[config.mk]
export PLATFORM = ihp-sg13g2
export DESIGN_NAME = less_or_equal
export DESIGN_NICKNAME = d
export VERILOG_FILES = /design/src/rtl/less_or_equal_pkg.sv /design/src/rtl/less_or_equal_cmp_cell.sv /design/src/rtl/less_or_equal.sv
export SDC_FILE = /design/constraint.sdc
export NUM_CORES = 1
export LEC_CHECK = 0
export BUFFER_PORTS_ARGS = -buffer_cell sg13g2_buf_2
export CAP_MARGIN = 10
export CORE_MARGIN = 20
export CORE_UTILIZATION = 25
export CTS_BUF_LIST = sg13g2_buf_4 sg13g2_buf_8 sg13g2_buf_16
export CTS_CLUSTER_DIAMETER = 200
export DETAILED_ROUTE_END_ITERATION = 8
export PLACE_DENSITY = 0.48
export SLEW_MARGIN = 25
export SYNTH_ARGS = -nofsm -noshare
export SYNTH_HDL_FRONTEND = slang
export SYNTH_HIERARCHICAL = 1
export SYNTH_SLANG_ARGS = --single-unit
[constraint.sdc]
create_clock -name clk -period 1.1 [get_ports clk]
set_input_delay 0.11 -clock clk [delete_from_list [all_inputs] [get_ports clk]]
set_output_delay 0.11 -clock clk [all_outputs]
set_load 0.005 [all_outputs]
[src/rtl/less_or_equal_pkg.sv]
// Shared constants and types for the less_or_equal comparator slice.
package less_or_equal_pkg;

  // Default operand width; legal widths are 2..64.
  localparam int WIDTH_DEFAULT = 32;
  localparam int WIDTH_MIN     = 2;
  localparam int WIDTH_MAX     = 64;

  // Encoding of the signed_mode input.
  typedef enum logic {
    CMP_UNSIGNED = 1'b0,
    CMP_SIGNED   = 1'b1
  } cmp_mode_e;

  localparam logic MODE_SIGNED   = 1'b1;
  localparam logic MODE_UNSIGNED = 1'b0;

  // One comparison result as it is latched into the output stage.
  typedef struct packed {
    logic le;    // a <= b
    logic lt;    // a <  b
    logic same;  // a == b (bitwise)
  } cmp_result_t;

  // Number of leaves in the comparator tree: smallest power of two >= n.
  // Bounded loop keeps this a plain constant function for elaboration.
  function automatic int leaf_count(input int n);
    int p;
    p = 1;
    for (int k = 0; k < 7; k++) begin
      if (p < n) p = p * 2;
    end
    return p;
  endfunction

endpackage

[src/rtl/less_or_equal_cmp_cell.sv]
// Magnitude-compare merge cell: combines the (gt, eq) verdicts of two
// adjacent bit groups, the more significant group taking priority.
module cmp_cell (
  input  logic hi_gt,
  input  logic hi_eq,
  input  logic lo_gt,
  input  logic lo_eq,
  output logic gt,
  output logic eq
);

  // The upper group decides unless it is equal, then the lower group decides.
  always_comb begin
    gt = hi_gt | (hi_eq & lo_gt);
    eq = hi_eq & lo_eq;
  end

endmodule

[src/rtl/less_or_equal.sv]
// Registered A <= B comparator with selectable signed/unsigned mode.
//
// Handshake: in_valid qualifies a, b and signed_mode on the rising edge of
// clk. There is no backpressure; one operation can be accepted per cycle.
// Exactly one cycle later out_valid is 1 for one cycle and eq/lt/same carry
// that result. When in_valid is 0 at an edge, out_valid drops to 0 and
// eq/lt/same keep their last values. Reset clears everything and discards
// any result in flight.
//
// The lower WIDTH-1 bits are compared by a balanced tree of cmp_cell merges
// (pure magnitude, no subtraction, so nothing can overflow). The MSB is then
// resolved separately: in unsigned mode it is just the top magnitude bit, in
// signed mode a differing MSB means the operand with MSB=1 is negative and
// therefore smaller.
module less_or_equal
  import less_or_equal_pkg::*;
#(
  parameter int WIDTH = WIDTH_DEFAULT
) (
  input  logic             clk,
  input  logic             rst_n,
  input  logic [WIDTH-1:0] a,
  input  logic [WIDTH-1:0] b,
  input  logic             signed_mode,
  input  logic             in_valid,
  output logic             eq,
  output logic             lt,
  output logic             same,
  output logic             out_valid
);

  // Bits below the MSB and the padded leaf count of the tree over them.
  localparam int LOW_BITS = WIDTH - 1;
  localparam int LEAVES   = leaf_count(LOW_BITS);

  // Heap-ordered tree: node 1 is the root, node i has children 2i (more
  // significant) and 2i+1 (less significant). Leaves sit at LEAVES..2*LEAVES-1
  // with bit j at index 2*LEAVES-1-j, so the leftmost leaf is the highest bit.
  logic node_gt [1:2*LEAVES-1];
  logic node_eq [1:2*LEAVES-1];

  cmp_mode_e   mode;
  logic        msb_a;
  logic        msb_b;
  logic        a_gt_b;
  logic        a_eq_b;
  cmp_result_t result;

  assign mode  = cmp_mode_e'(signed_mode);
  assign msb_a = a[WIDTH-1];
  assign msb_b = b[WIDTH-1];

  // Leaves: single-bit verdicts; padding leaves compare as equal so they
  // never influence the result.
  for (genvar j = 0; j < LEAVES; j++) begin : g_leaf
    if (j < LOW_BITS) begin : g_bit
      assign node_gt[2*LEAVES-1-j] = a[j] & ~b[j];
      assign node_eq[2*LEAVES-1-j] = ~(a[j] ^ b[j]);
    end else begin : g_pad
      assign node_gt[2*LEAVES-1-j] = 1'b0;
      assign node_eq[2*LEAVES-1-j] = 1'b1;
    end
  end

  // Internal nodes: one merge cell per node, log2(LEAVES) levels deep.
  for (genvar i = 1; i < LEAVES; i++) begin : g_node
    cmp_cell u_cell (
      .hi_gt (node_gt[2*i]),
      .hi_eq (node_eq[2*i]),
      .lo_gt (node_gt[2*i+1]),
      .lo_eq (node_eq[2*i+1]),
      .gt    (node_gt[i]),
      .eq    (node_eq[i])
    );
  end

  // Resolve the MSB per mode and form the three result flags.
  always_comb begin
    a_gt_b = 1'b0;
    a_eq_b = 1'b0;
    if (msb_a != msb_b) begin
      // Unsigned: the set MSB is the larger. Signed: the set MSB is negative.
      a_gt_b = (mode == CMP_SIGNED) ? msb_b : msb_a;
      a_eq_b = 1'b0;
    end else begin
      a_gt_b = node_gt[1];
      a_eq_b = node_eq[1];
    end
    result.le   = ~a_gt_b;
    result.lt   = ~a_gt_b & ~a_eq_b;
    result.same = a_eq_b;
  end

  // Output stage: latch a fresh result on in_valid, otherwise hold it.
  always_ff @(posedge clk or negedge rst_n) begin
    if (!rst_n) begin
      eq        <= 1'b0;
      lt        <= 1'b0;
      same      <= 1'b0;
      out_valid <= 1'b0;
    end else begin
      out_valid <= in_valid;
      if (in_valid) begin
        eq   <= result.le;
        lt   <= result.lt;
        same <= result.same;
      end
    end
  end

endmodule

Word-level counts from Yosys, hierarchy flattened

Index checks and enable logic that the tools add are counted.

Logic and storage cells: 225
Flip-flop bits (word level): 4
Output and inout port bits: 4
Bits of input ports: 68

Muxes and demuxes: 3
Equality and inequality tests: 1
Bitwise gates (word level): 217

Operator list:

| kind        | count |
|---|---|
| $and 1x1->1 | 92 |
| $not 1->1   | 64 |
| $xor 1x1->1 | 31 |
| $or 1x1->1  | 30 |
| $mux 1      | 3 |
| $ne 1x1->1  | 1 |

Longest topological paths before layout

Gate-level depths: netlist of the first run.

Depth in word-level cells: 15
Depth in mapped cells: 9
Mapped depth without buffers: 9

By module

Netlist of the first run, hierarchy kept.

Modules (own cells, without submodules):

| module        | times used | area each (um2) | cells each | seq. area each (um2) |
|---|---|---|---|---|
| less_or_equal | 1          | 1132.2          | 88         | 196.0 |
| cmp_cell      | 31         | 21.8            | 2          | 0.0 |

Worst setup path after synthesis of the first run

No wires, ideal clock.

Path kind: input to register
Start point: input port b[1]
End point: register lt
Setup time: 138 ps
Stages: 9
Data arrival time: 1016 ps
Data required time: 962 ps
Path buffers: 0
Slack: -54 ps
Cells stage by stage: xnor2_1 a21o_1 a21o_1 a21o_1 a21o_1 a21o_1 nor2_2 o21ai_1 a221oi_1

RTL lines:

| element                | line                 | source |
|---|---|---|
| start: declaration     | less_or_equal.sv:23  | `input logic [WIDTH-1:0] b,` |
| end signal: assignment | less_or_equal.sv:105 | `lt <= result.lt;` |
| end: declaration       | less_or_equal.sv:27  | `output logic lt,` |

==> results.toml, run 1 <==
[clock_network]
clockBufferDepth = 2
cts_tree = "built"
insertion_delay_ps = 150
cts_buffers = 3
clkTransAtPathRegs_ps = 30
cts.htree.levels = 1
clkSinkCount = 4
cts_root_buffer = "buf_4"

[timing]
drv_fanout = 0
max_freq_mhz = 898.0
setup_viol = 1
rsz0062_at_grt = "true"
relSlewSlack_pct = 95.73
min_period_ps = 1114
hold_viol = 0
finalCritPeriodShare_pct = 101.2
maxSlewViolCount = 0
tightest_slew_ps = 106.9
final.setup.worst_slack_ps = -13.59
fin_skew_ps = 0

[power_and_ir_drop]
powerDensity_nw_per_um2 = 250.5
vdd.ir_drop.worst_uv = 892.0
p_leak_nw = 256.7

[place]
io_buffers = 71
dpl.hpwl_mm = 4.429
globalplace.congestion = 0.5456
place_area_um2 = 2625

[outcome]
violations = "negative setup slack"
outcome = "finished, violations left"

[global_route]
grt_max_degree = 9
grt_pass1_wl_mm = 7.524
grt_pass1_vias = 1284
antenna_found_initial = 0
grt_overflow_total = 0
gr-usage-all-layers_pct = 4.168

[setup_path]
critPathArrivalTime_ps = 1130
worstPathRequired_ps = 1110
cp_common_cell = "a21o_1"
slowest_delay_ps = 140
r2r_cells = 2
cp_max_fo = 2
path_class = "input port to flip-flop"
cp_slowest_cell = "a221oi_1"
path_cells = "buf_2 -> xnor2_1 -> a21o_1 -> a21o_1 -> a21o_1 -> a21o_1 -> a21o_1 -> nor2_2 -> o21ai_1 -> a221oi_1"
critPathCaptureType = "flip-flop"
start_kind = "input port"

[routing]
routed_wl_mm = 4.881
drt_iter0_markers = 19
wire_per_inst_um = 19.68
postRouteAntennaNets = 0
post-route-drc-count = 0
viasPerCell = 4.694
first_pass_iters = 4
vias = 1164

[yosys]
synth-seq-cells = 4
synthTopCellsByArea = "xnor2_1 26%, a21o_1 22%, nor2b_1 16%, and2_1 16%, dfrbpq_1 11%"
ys_warn_count = 34
yosys.area_share.simple_pct = 38.76
postSynthAreaPerCell_um2 = 12.05
synth_seq_area_share_pct = 10.84
netlist_instances = 150
synth_top_cell_area_share_pct = 25.70
synth_xor_area_share_pct = 25.70
synth_area_um2 = 1807
yosys.area.top_type = "xnor2_1"
synth-main-ff-cell = "dfrbpq_1"
synth.area.mux_share_pct = 0
synth_compound_area_share_pct = 23.59
synth_comb_area_leader = "simple AND/OR/NAND/NOR gates"
synthTopCellsByCount = "32 x nor2b_1, 32 x xnor2_1, 31 x a21o_1, 31 x and2_1, 4 x dfrbpq_1"
ys_types = 18

[die]
die_w_um = 125.0
num_rows = 21
core_um2 = 6706
dieArea_um2 = 15630
dieHeight_um = 125.0
io_pins = 72
tap_cells = 0
initial_utilization_pct = 26.95

[final_layout]
final_net_count = 318
n_antenna_cell = 0
utilization_pct = 42.40
fin_area_um2 = 2843
nFillCells = 456
area_growth_pct = 57.33
drive_gt1_share_pct = 31.85

[hold_path]
worstHoldPathCells = 1
hp-class = "input port to flip-flop"

[run]
cap_violations = 0
[per-stage QoR]
step	setup TNS, ps	worst slack [ps]	instances	hold WS, ps	power (W)
3_3_place_gp	-412.6	-170.7	245	254.1	0.0005487
6_report	-13.59	-13.59	248	95.72	0.0007121
4_1_cts	-4.752	-4.752	248	95.01	0.0006896
3_5_place_dp	-416.6	-162.6	245	254.8	0.0005489
5_1_grt	-169.4	-88.89	248	99.16	0.0007583
2_1_floorplan	-16.13	-16.13	151	142.2	0.0003922
[cell families after synthesis]
kind of cell / after synthesis
AO/OA/AOI/OAI: 34
buffers and inverters: 1
other: 2
XOR/XNOR: 32
AND/OR/NAND/NOR: 77
flip-flops: 4
[cell usage in the layout, fill, tap and decap left out, types with 2 or more instances in the layout]
cell / instances
a21o_1: 31
nand3_1: 3
tiehi: 2
dfrbpq_1: 4
and2_1: 31
o21ai_1: 2
nand2b_1: 3
nor2b_1: 32
buf_4: 3
buf_2: 63
xnor2_1: 32
buf_1: 21
buf_8: 9
nand2_1: 2
[repair_timing]
item                       4_1_cts  5_1_grt
hold buffers                     0        0
pin swaps                        2        2
cloned                           0        0
setup endpoints to repair        2        3
gates resized for setup          1       13
setup buffers                    0        0
[state kept, by name (all words and copies together) (netlist names)]
name	count
eq	1
same	1
lt	1
out_valid	1
[report_power, final]
group / total (W) / internal (W) / switching (W)
Combinational: 0.000365 / 0.000238 / 0.000127
Clock: 0.000137 / 0.0000988 / 0.0000376
Sequential: 0.000210 / 0.000207 / 0.00000272
Total: 0.000712 / 0.000544 / 0.000168
[critical path, delay by kind of cell]
kind / cells / cell delay (ps)
xor gates and xnor gates: 1 / 110
buffers and inverters: 1 / 70
AOI/OAI and AO/OA: 7 / 790
and+or+nand+nor: 1 / 60
[worst paths after layout]
path,start,to,slack [ps]
max reg2reg,lt$_DFFE_PN0P_,lt$_DFFE_PN0P_,660
min reg2reg,same$_DFFE_PN0P_,same$_DFFE_PN0P_,300
min in group asynchronous,rst_n,eq$_DFFE_PN0P_,160
max,b[21],lt$_DFFE_PN0P_,-10
min,in_valid,out_valid$_DFF_PN0_,100
max in group asynchronous,rst_n,out_valid$_DFF_PN0_,920
[layer usage]
layer	vias up	global-route usage [%]	wire, um	share of wire, %
Metal1	689	-	-	-
Metal2	471	10.41	2701	55
Metal5	-	0	0	0
Metal3	4	6.714	2154	44
Metal4	0	0	24	0.49
[cell type report]
class	instances	area, um^2	share of cell area [%]
Clock buffer	3	43.55	1.532
Inverter	1	5.443	0.1914
Multi-Input combinational cell	143	1595	56.09
Sequential cell	4	196.0	6.892
Timing Repair Buffer	94	981.6	34.52
Tie cell	3	21.77	0.7658
No activity file was read; power rests on OpenSTA's default activity.
==> run 2, diff against run 1 <==
--- a/config.mk
+++ b/config.mk
@@ -5,6 +5,7 @@
 export SDC_FILE = /design/constraint.sdc
 export NUM_CORES = 1
 export LEC_CHECK = 0
+export ABC_AREA = 1
 export BUFFER_PORTS_ARGS = -buffer_cell sg13g2_buf_2
 export CAP_MARGIN = 10
 export CORE_MARGIN = 20
@@ -12,7 +13,7 @@
 export CTS_BUF_LIST = sg13g2_buf_4 sg13g2_buf_8 sg13g2_buf_16
 export CTS_CLUSTER_DIAMETER = 200
 export DETAILED_ROUTE_END_ITERATION = 8
-export PLACE_DENSITY = 0.48
+export PLACE_DENSITY = 0.44
 export SLEW_MARGIN = 25
 export SYNTH_ARGS = -nofsm -noshare
 export SYNTH_HDL_FRONTEND = slang
==> results.toml, run 2 <==
[outcome]
outcome = "finished clean"

[die]
dieArea_um2 = 19850
dieHeight_um = 140.9
initial_utilization_pct = 26.85
tap_cells = 0
core_um2 = 9480
num_rows = 25
io_pins = 72
die_w_um = 140.9

[final_layout]
nFillCells = 684
area_growth_pct = 27.30
final_net_count = 385
utilization_pct = 34.18
final_cell_mix = "93 x nand2_2, 71 x buf_2, 62 x inv_2"
drive_gt1_share_pct = 73.02
n_antenna_cell = 0
fin_area_um2 = 3241
mostFrequentLayoutCell = "nand2_2"

[timing]
maxSlewViolCount = 0
setup_viol = 0
fin_skew_ps = 0
hold_viol = 0
min_period_ps = 868.5
drv_fanout = 0
finalSetupTns_ps = 0
relSlewSlack_pct = 94.48
finalCritPeriodShare_pct = 78.96
max_freq_mhz = 1151
rsz0062_at_grt = "false"
final.setup.worst_slack_ps = 231.5
tightest_slew_ps = 138.3

[clock_network]
cts_root_buffer = "buf_4"
clockBufferDepth = 2
cts.htree.levels = 1
hold_buffers = 0
clkTransAtPathRegs_ps = 30
cts_buffers = 3
cts_tree = "built"
clkSinkCount = 4
cts_setup_buffers = 0
insertion_delay_ps = 160
post_cts_resized = 0

[yosys]
synth-main-ff-cell = "dfrbpq_1"
ys_types = 15
ys_warn_count = 34
postSynthAreaPerCell_um2 = 10.61
synthTopCellsByArea = "nand2_2 40%, xnor2_1 18%, inv_2 18%, nor2b_1 11%, dfrbpq_1 7.7%"
synthTopCellsByCount = "93 x nand2_2, 62 x inv_2, 32 x xnor2_1"
synth_seq_area_share_pct = 7.698
synth-seq-cells = 4
netlist_instances = 240
synth_top_cell_area_share_pct = 39.77
synth_area_um2 = 2546
yosysMostFrequentCell = "nand2_2"
yosys.area.top_type = "nand2_2"

[power_and_ir_drop]
p_leak_nw = 401.6
vdd.ir_drop.worst_uv = 3516
powerDensity_nw_per_um2 = 241.5

[global_route]
antenna_found_initial = 0
grt_overflow_total = 0
grt_pass1_vias = 1474
gr-usage-all-layers_pct = 3.267
grt_max_degree = 6
grt_pass1_wl_mm = 7.552

[place]
io_buffers = 71
globalplace.congestion = 0.5336
dpl.hpwl_mm = 4.381
dp_slack_ps = 53.76
place_area_um2 = 3197

[hold_path]
min-delay-start = "in_valid"
holdPathEnd = "out_valid$_DFF_PN0_"
worstHoldPathCells = 1
hp-class = "input port to flip-flop"

[setup_path]
cp_max_fo = 2
r2r_cells = 2
start_kind = "input port"
r2r-end = "same$_DFFE_PN0P_"
critPathCaptureType = "flip-flop"
path_class = "input port to flip-flop"
r2r_slack_ps = 690
r2r-start = "same$_DFFE_PN0P_"
critPathArrivalTime_ps = 900
worstPathRequired_ps = 1130

[routing]
wire_per_inst_um = 14.68
viasPerCell = 4.076
drt_iter0_markers = 18
post-route-drc-count = 0
postRouteAntennaNets = 0
first_pass_iters = 4
routed_wl_mm = 4.624
vias = 1284

[run]
cap_violations = 0
[run 2: cell types whose count changed after synthesis, moves of 2 or more]
cell,delta
a21o_1,-31
and2_1,-31
inv_1,+2
inv_2,+62
nand2_1,+3
nand2_2,+93
nand2b_1,-2
nand3_1,-2
[run 2: per-stage QoR]
step	total power, W	hold WS [ps]	instances
global route	0.0008435	65.56	315
global placement	0.0006411	232.8	312
CTS	0.0007910	68.34	315
detailed placement	0.0006423	234.1	312
finish	0.0007827	64.64	315
floorplan	0.0005010	142.2	241
[run 2: kinds of logic (layout without fill, tap and decap cells)]
| group | Yosys count | in the layout | synth area share (%) |
|---|---|---|---|
| simple gates | 133 | 133 | 53.53 |
| buf+inv | 65 | 139 | 18.32 |
| xor+xnor | 32 | 32 | 18.25 |
| compound gates | 4 | 4 | 1.639 |
| flops | 4 | 4 | 7.698 |
| other cells | 2 | 3 | 0.5702 |
[run 2: cell type report]
class	count	area, um^2	area share [%]
repair buffers	71	644.1	19.88
inverters	65	466.3	14.39
multi-input cells	169	1869	57.67
clock buffers	3	43.55	1.344
tie cells	3	21.77	0.6719
flip-flops and latches	4	196.0	6.047
[run 2: metal layers]
layer / routed length [um] / global-route usage [%] / vias up
Metal3: 2104 / 5.544 / 0
Metal5: 0 / 0 / -
Metal2: 2520 / 7.787 / 475
Metal1: - / - / 809
Metal4: 0 / 0 / 0
[run 2: worst max-delay path by stage]
stage,start,to,cells past startpoint
floorplan,a[1],lt$_DFFE_PN0P_,14
global placement,a[1],lt$_DFFE_PN0P_,15
detailed placement,a[13],eq$_DFFE_PN0P_,15
CTS,a[1],eq$_DFFE_PN0P_,15
global route,a[11],eq$_DFFE_PN0P_,15
finish,a[1],eq$_DFFE_PN0P_,15
[run 2: critical path: stages]
cell and delay (ps):
buf_2 60, xnor2_1 120, nand2_2 50, nand2_2 40
nand2_2 40, nand2_2 50, nand2_2 40, nand2_2 40
nand2_2 40, nand2_2 50, nand2_2 40, nand2_2 50
a21oi_2 80, nand2_1 60, o21ai_1 40
[run 2: power by group]
part,switching [W],internal [W]
Clock,0.0000487,0.0000991
Combinational,0.000210,0.000210
Sequential,0.00000391,0.000211
Total,0.000262,0.000520
==> run 3, diff against run 2 <==
--- a/config.mk
+++ b/config.mk
@@ -5,7 +5,7 @@
 export SDC_FILE = /design/constraint.sdc
 export NUM_CORES = 1
 export LEC_CHECK = 0
-export ABC_AREA = 1
+export ABC_AREA = 0
 export BUFFER_PORTS_ARGS = -buffer_cell sg13g2_buf_2
 export CAP_MARGIN = 10
 export CORE_MARGIN = 20
@@ -13,7 +13,7 @@
 export CTS_BUF_LIST = sg13g2_buf_4 sg13g2_buf_8 sg13g2_buf_16
 export CTS_CLUSTER_DIAMETER = 200
 export DETAILED_ROUTE_END_ITERATION = 8
-export PLACE_DENSITY = 0.44
+export PLACE_DENSITY = 0.46
 export SLEW_MARGIN = 25
 export SYNTH_ARGS = -nofsm -noshare
 export SYNTH_HDL_FRONTEND = slang
==> constraint.sdc (replaced) <==
create_clock -name clk -period 0.8 [get_ports clk]
set_input_delay 0.08 -clock clk [delete_from_list [all_inputs] [get_ports clk]]
set_output_delay 0.08 -clock clk [all_outputs]
set_load 0.005 [all_outputs]
==> results.toml, run 3 (synthesis results as in run 1) <==
[clock_network]
cts_buffers = 3
cts_root_buffer = "buf_4"
insertion_delay_ps = 150
clkSinkCount = 4
cts_tree = "built"
clkTransAtPathRegs_ps = 30
clockBufferDepth = 2
hold_buffers = 0
cts.htree.levels = 1

[die]
io_pins = 72
core_um2 = 6706
tap_cells = 0
initial_utilization_pct = 26.95
num_rows = 21
die_w_um = 125.0
dieHeight_um = 125.0
dieArea_um2 = 15630

[routing]
vias = 1147
post-route-drc-count = 0
first_pass_iters = 4
postRouteAntennaNets = 0
drt_iter0_markers = 38
viasPerCell = 4.644
wire_per_inst_um = 20.74
routed_wl_mm = 5.124

[timing]
drv_fanout = 0
finalCritPeriodShare_pct = 135.3
hold_viol = 0
setup_viol = 3
min_period_ps = 1082
tightest_slew_ps = 106.6
finalSetupTns_ps = -726.5
final.setup.worst_slack_ps = -282.5
maxSlewViolCount = 0
rsz0062_at_grt = "true"
max_freq_mhz = 923.8
relSlewSlack_pct = 95.75
fin_skew_ps = 0

[setup_path]
cp_max_fo = 2
r2r_slack_ps = 360
critPathArrivalTime_ps = 1090
r2r-start = "lt$_DFFE_PN0P_"
r2r-end = "lt$_DFFE_PN0P_"
worstPathRequired_ps = 810
critPathCaptureType = "flip-flop"
endpoint = "lt$_DFFE_PN0P_"
crit_path_start = "a[29]"
path_class = "input port to flip-flop"
r2r_cells = 2
start_kind = "input port"

[final_layout]
utilization_pct = 43.48
area_growth_pct = 61.35
mostFrequentLayoutCell = "buf_2"
n_antenna_cell = 0
drive_gt1_share_pct = 30.77
layout.cells.non_filler = 247
final_net_count = 317
final_cell_mix = "61 x buf_2, 32 x nor2b_1, 32 x xnor2_1"

[power_and_ir_drop]
vdd.ir_drop.worst_uv = 1655
p_leak_nw = 259.9
powerDensity_nw_per_um2 = 343.6
total_power_w = 0.001002

[place]
io_buffers = 71
dp_cells = 242
globalplace.congestion = 0.5856
dp_slack_ps = -443.0
dpl.hpwl_mm = 4.697

[global_route]
grt_overflow_total = 0
grt_pass1_vias = 1361
grt_pass1_wl_mm = 8.208
antenna_found_initial = 0
grt_max_degree = 9
gr-usage-all-layers_pct = 4.544

[run]
cap_violations = 0

[hold_path]
hp-class = "input port to flip-flop"

[outcome]
violations = "negative setup slack"
outcome = "finished, violations left"
-- run 3: cell count changes in the layout (fill, tap and decap cells not counted), moves of 3 or more --
cell / previous run / this run
a21o_1: 0 / 31
and2_1: 0 / 31
buf_1: 0 / 22
buf_16: 0 / 5
buf_2: 71 / 61
buf_8: 0 / 5
inv_2: 62 / 0
nand2_1: 6 / 3
nand2_2: 93 / 0
-- run 3: per-layer routing --
metal / global-route usage [%] / wire length (um)
Metal2: 11.19 / 2881
Metal3: 7.439 / 2233
Metal4: 0 / 10
Metal5: 0 / 0
-- run 3: cell type report --
class,instances,area [um^2]
fill,428,3790
multi-input combinational,143,1591
timing repair buffer,93,1058
sequential,4,196.0
clock buffer,3,43.55
tie,3,21.77
inverter,1,5.443
-- run 3: timing repair --
action	4_1_cts	5_1_grt
endpoints found under the setup margin	3	3
setup buffers	2	0
pin swaps	12	6
gates resized for setup	10	5
-- run 3: worst min-delay path by stage --
stage	slack (ps)	endpoint	cells past startpoint	startpoint
6_report	60	out_valid$_DFF_PN0_	1	in_valid
5_1_grt	70	out_valid$_DFF_PN0_	1	in_valid
4_1_cts	60	out_valid$_DFF_PN0_	1	in_valid
3_5_place_dp	220	out_valid$_DFF_PN0_	1	in_valid
3_3_place_gp	220	out_valid$_DFF_PN0_	1	in_valid
2_1_floorplan	110	out_valid$_DFF_PN0_	0	in_valid
-- run 3: metrics by stage --
step,hold slack [ps],cell area (um^2)
floorplan,112.2,1814
finish,63.93,2916
CTS,63.90,2829
detailed placement,223.9,2604
global placement,216.8,2604
global route,71.62,2916
-- run 3: report_power, final --
part | switching (W) | internal, W
clock network | 0.0000505 | 0.000136
registers | 0.00000419 | 0.000285
logic | 0.000180 | 0.000345
-- run 3: critical path, stage by stage --
cell and delay (ps):
buf_8 60, xnor2_1 110, a21o_1 120, a21o_1 110
a21o_1 120, a21o_1 110, a21o_1 120, nor2_2 60
o21ai_1 70, a221oi_1 130
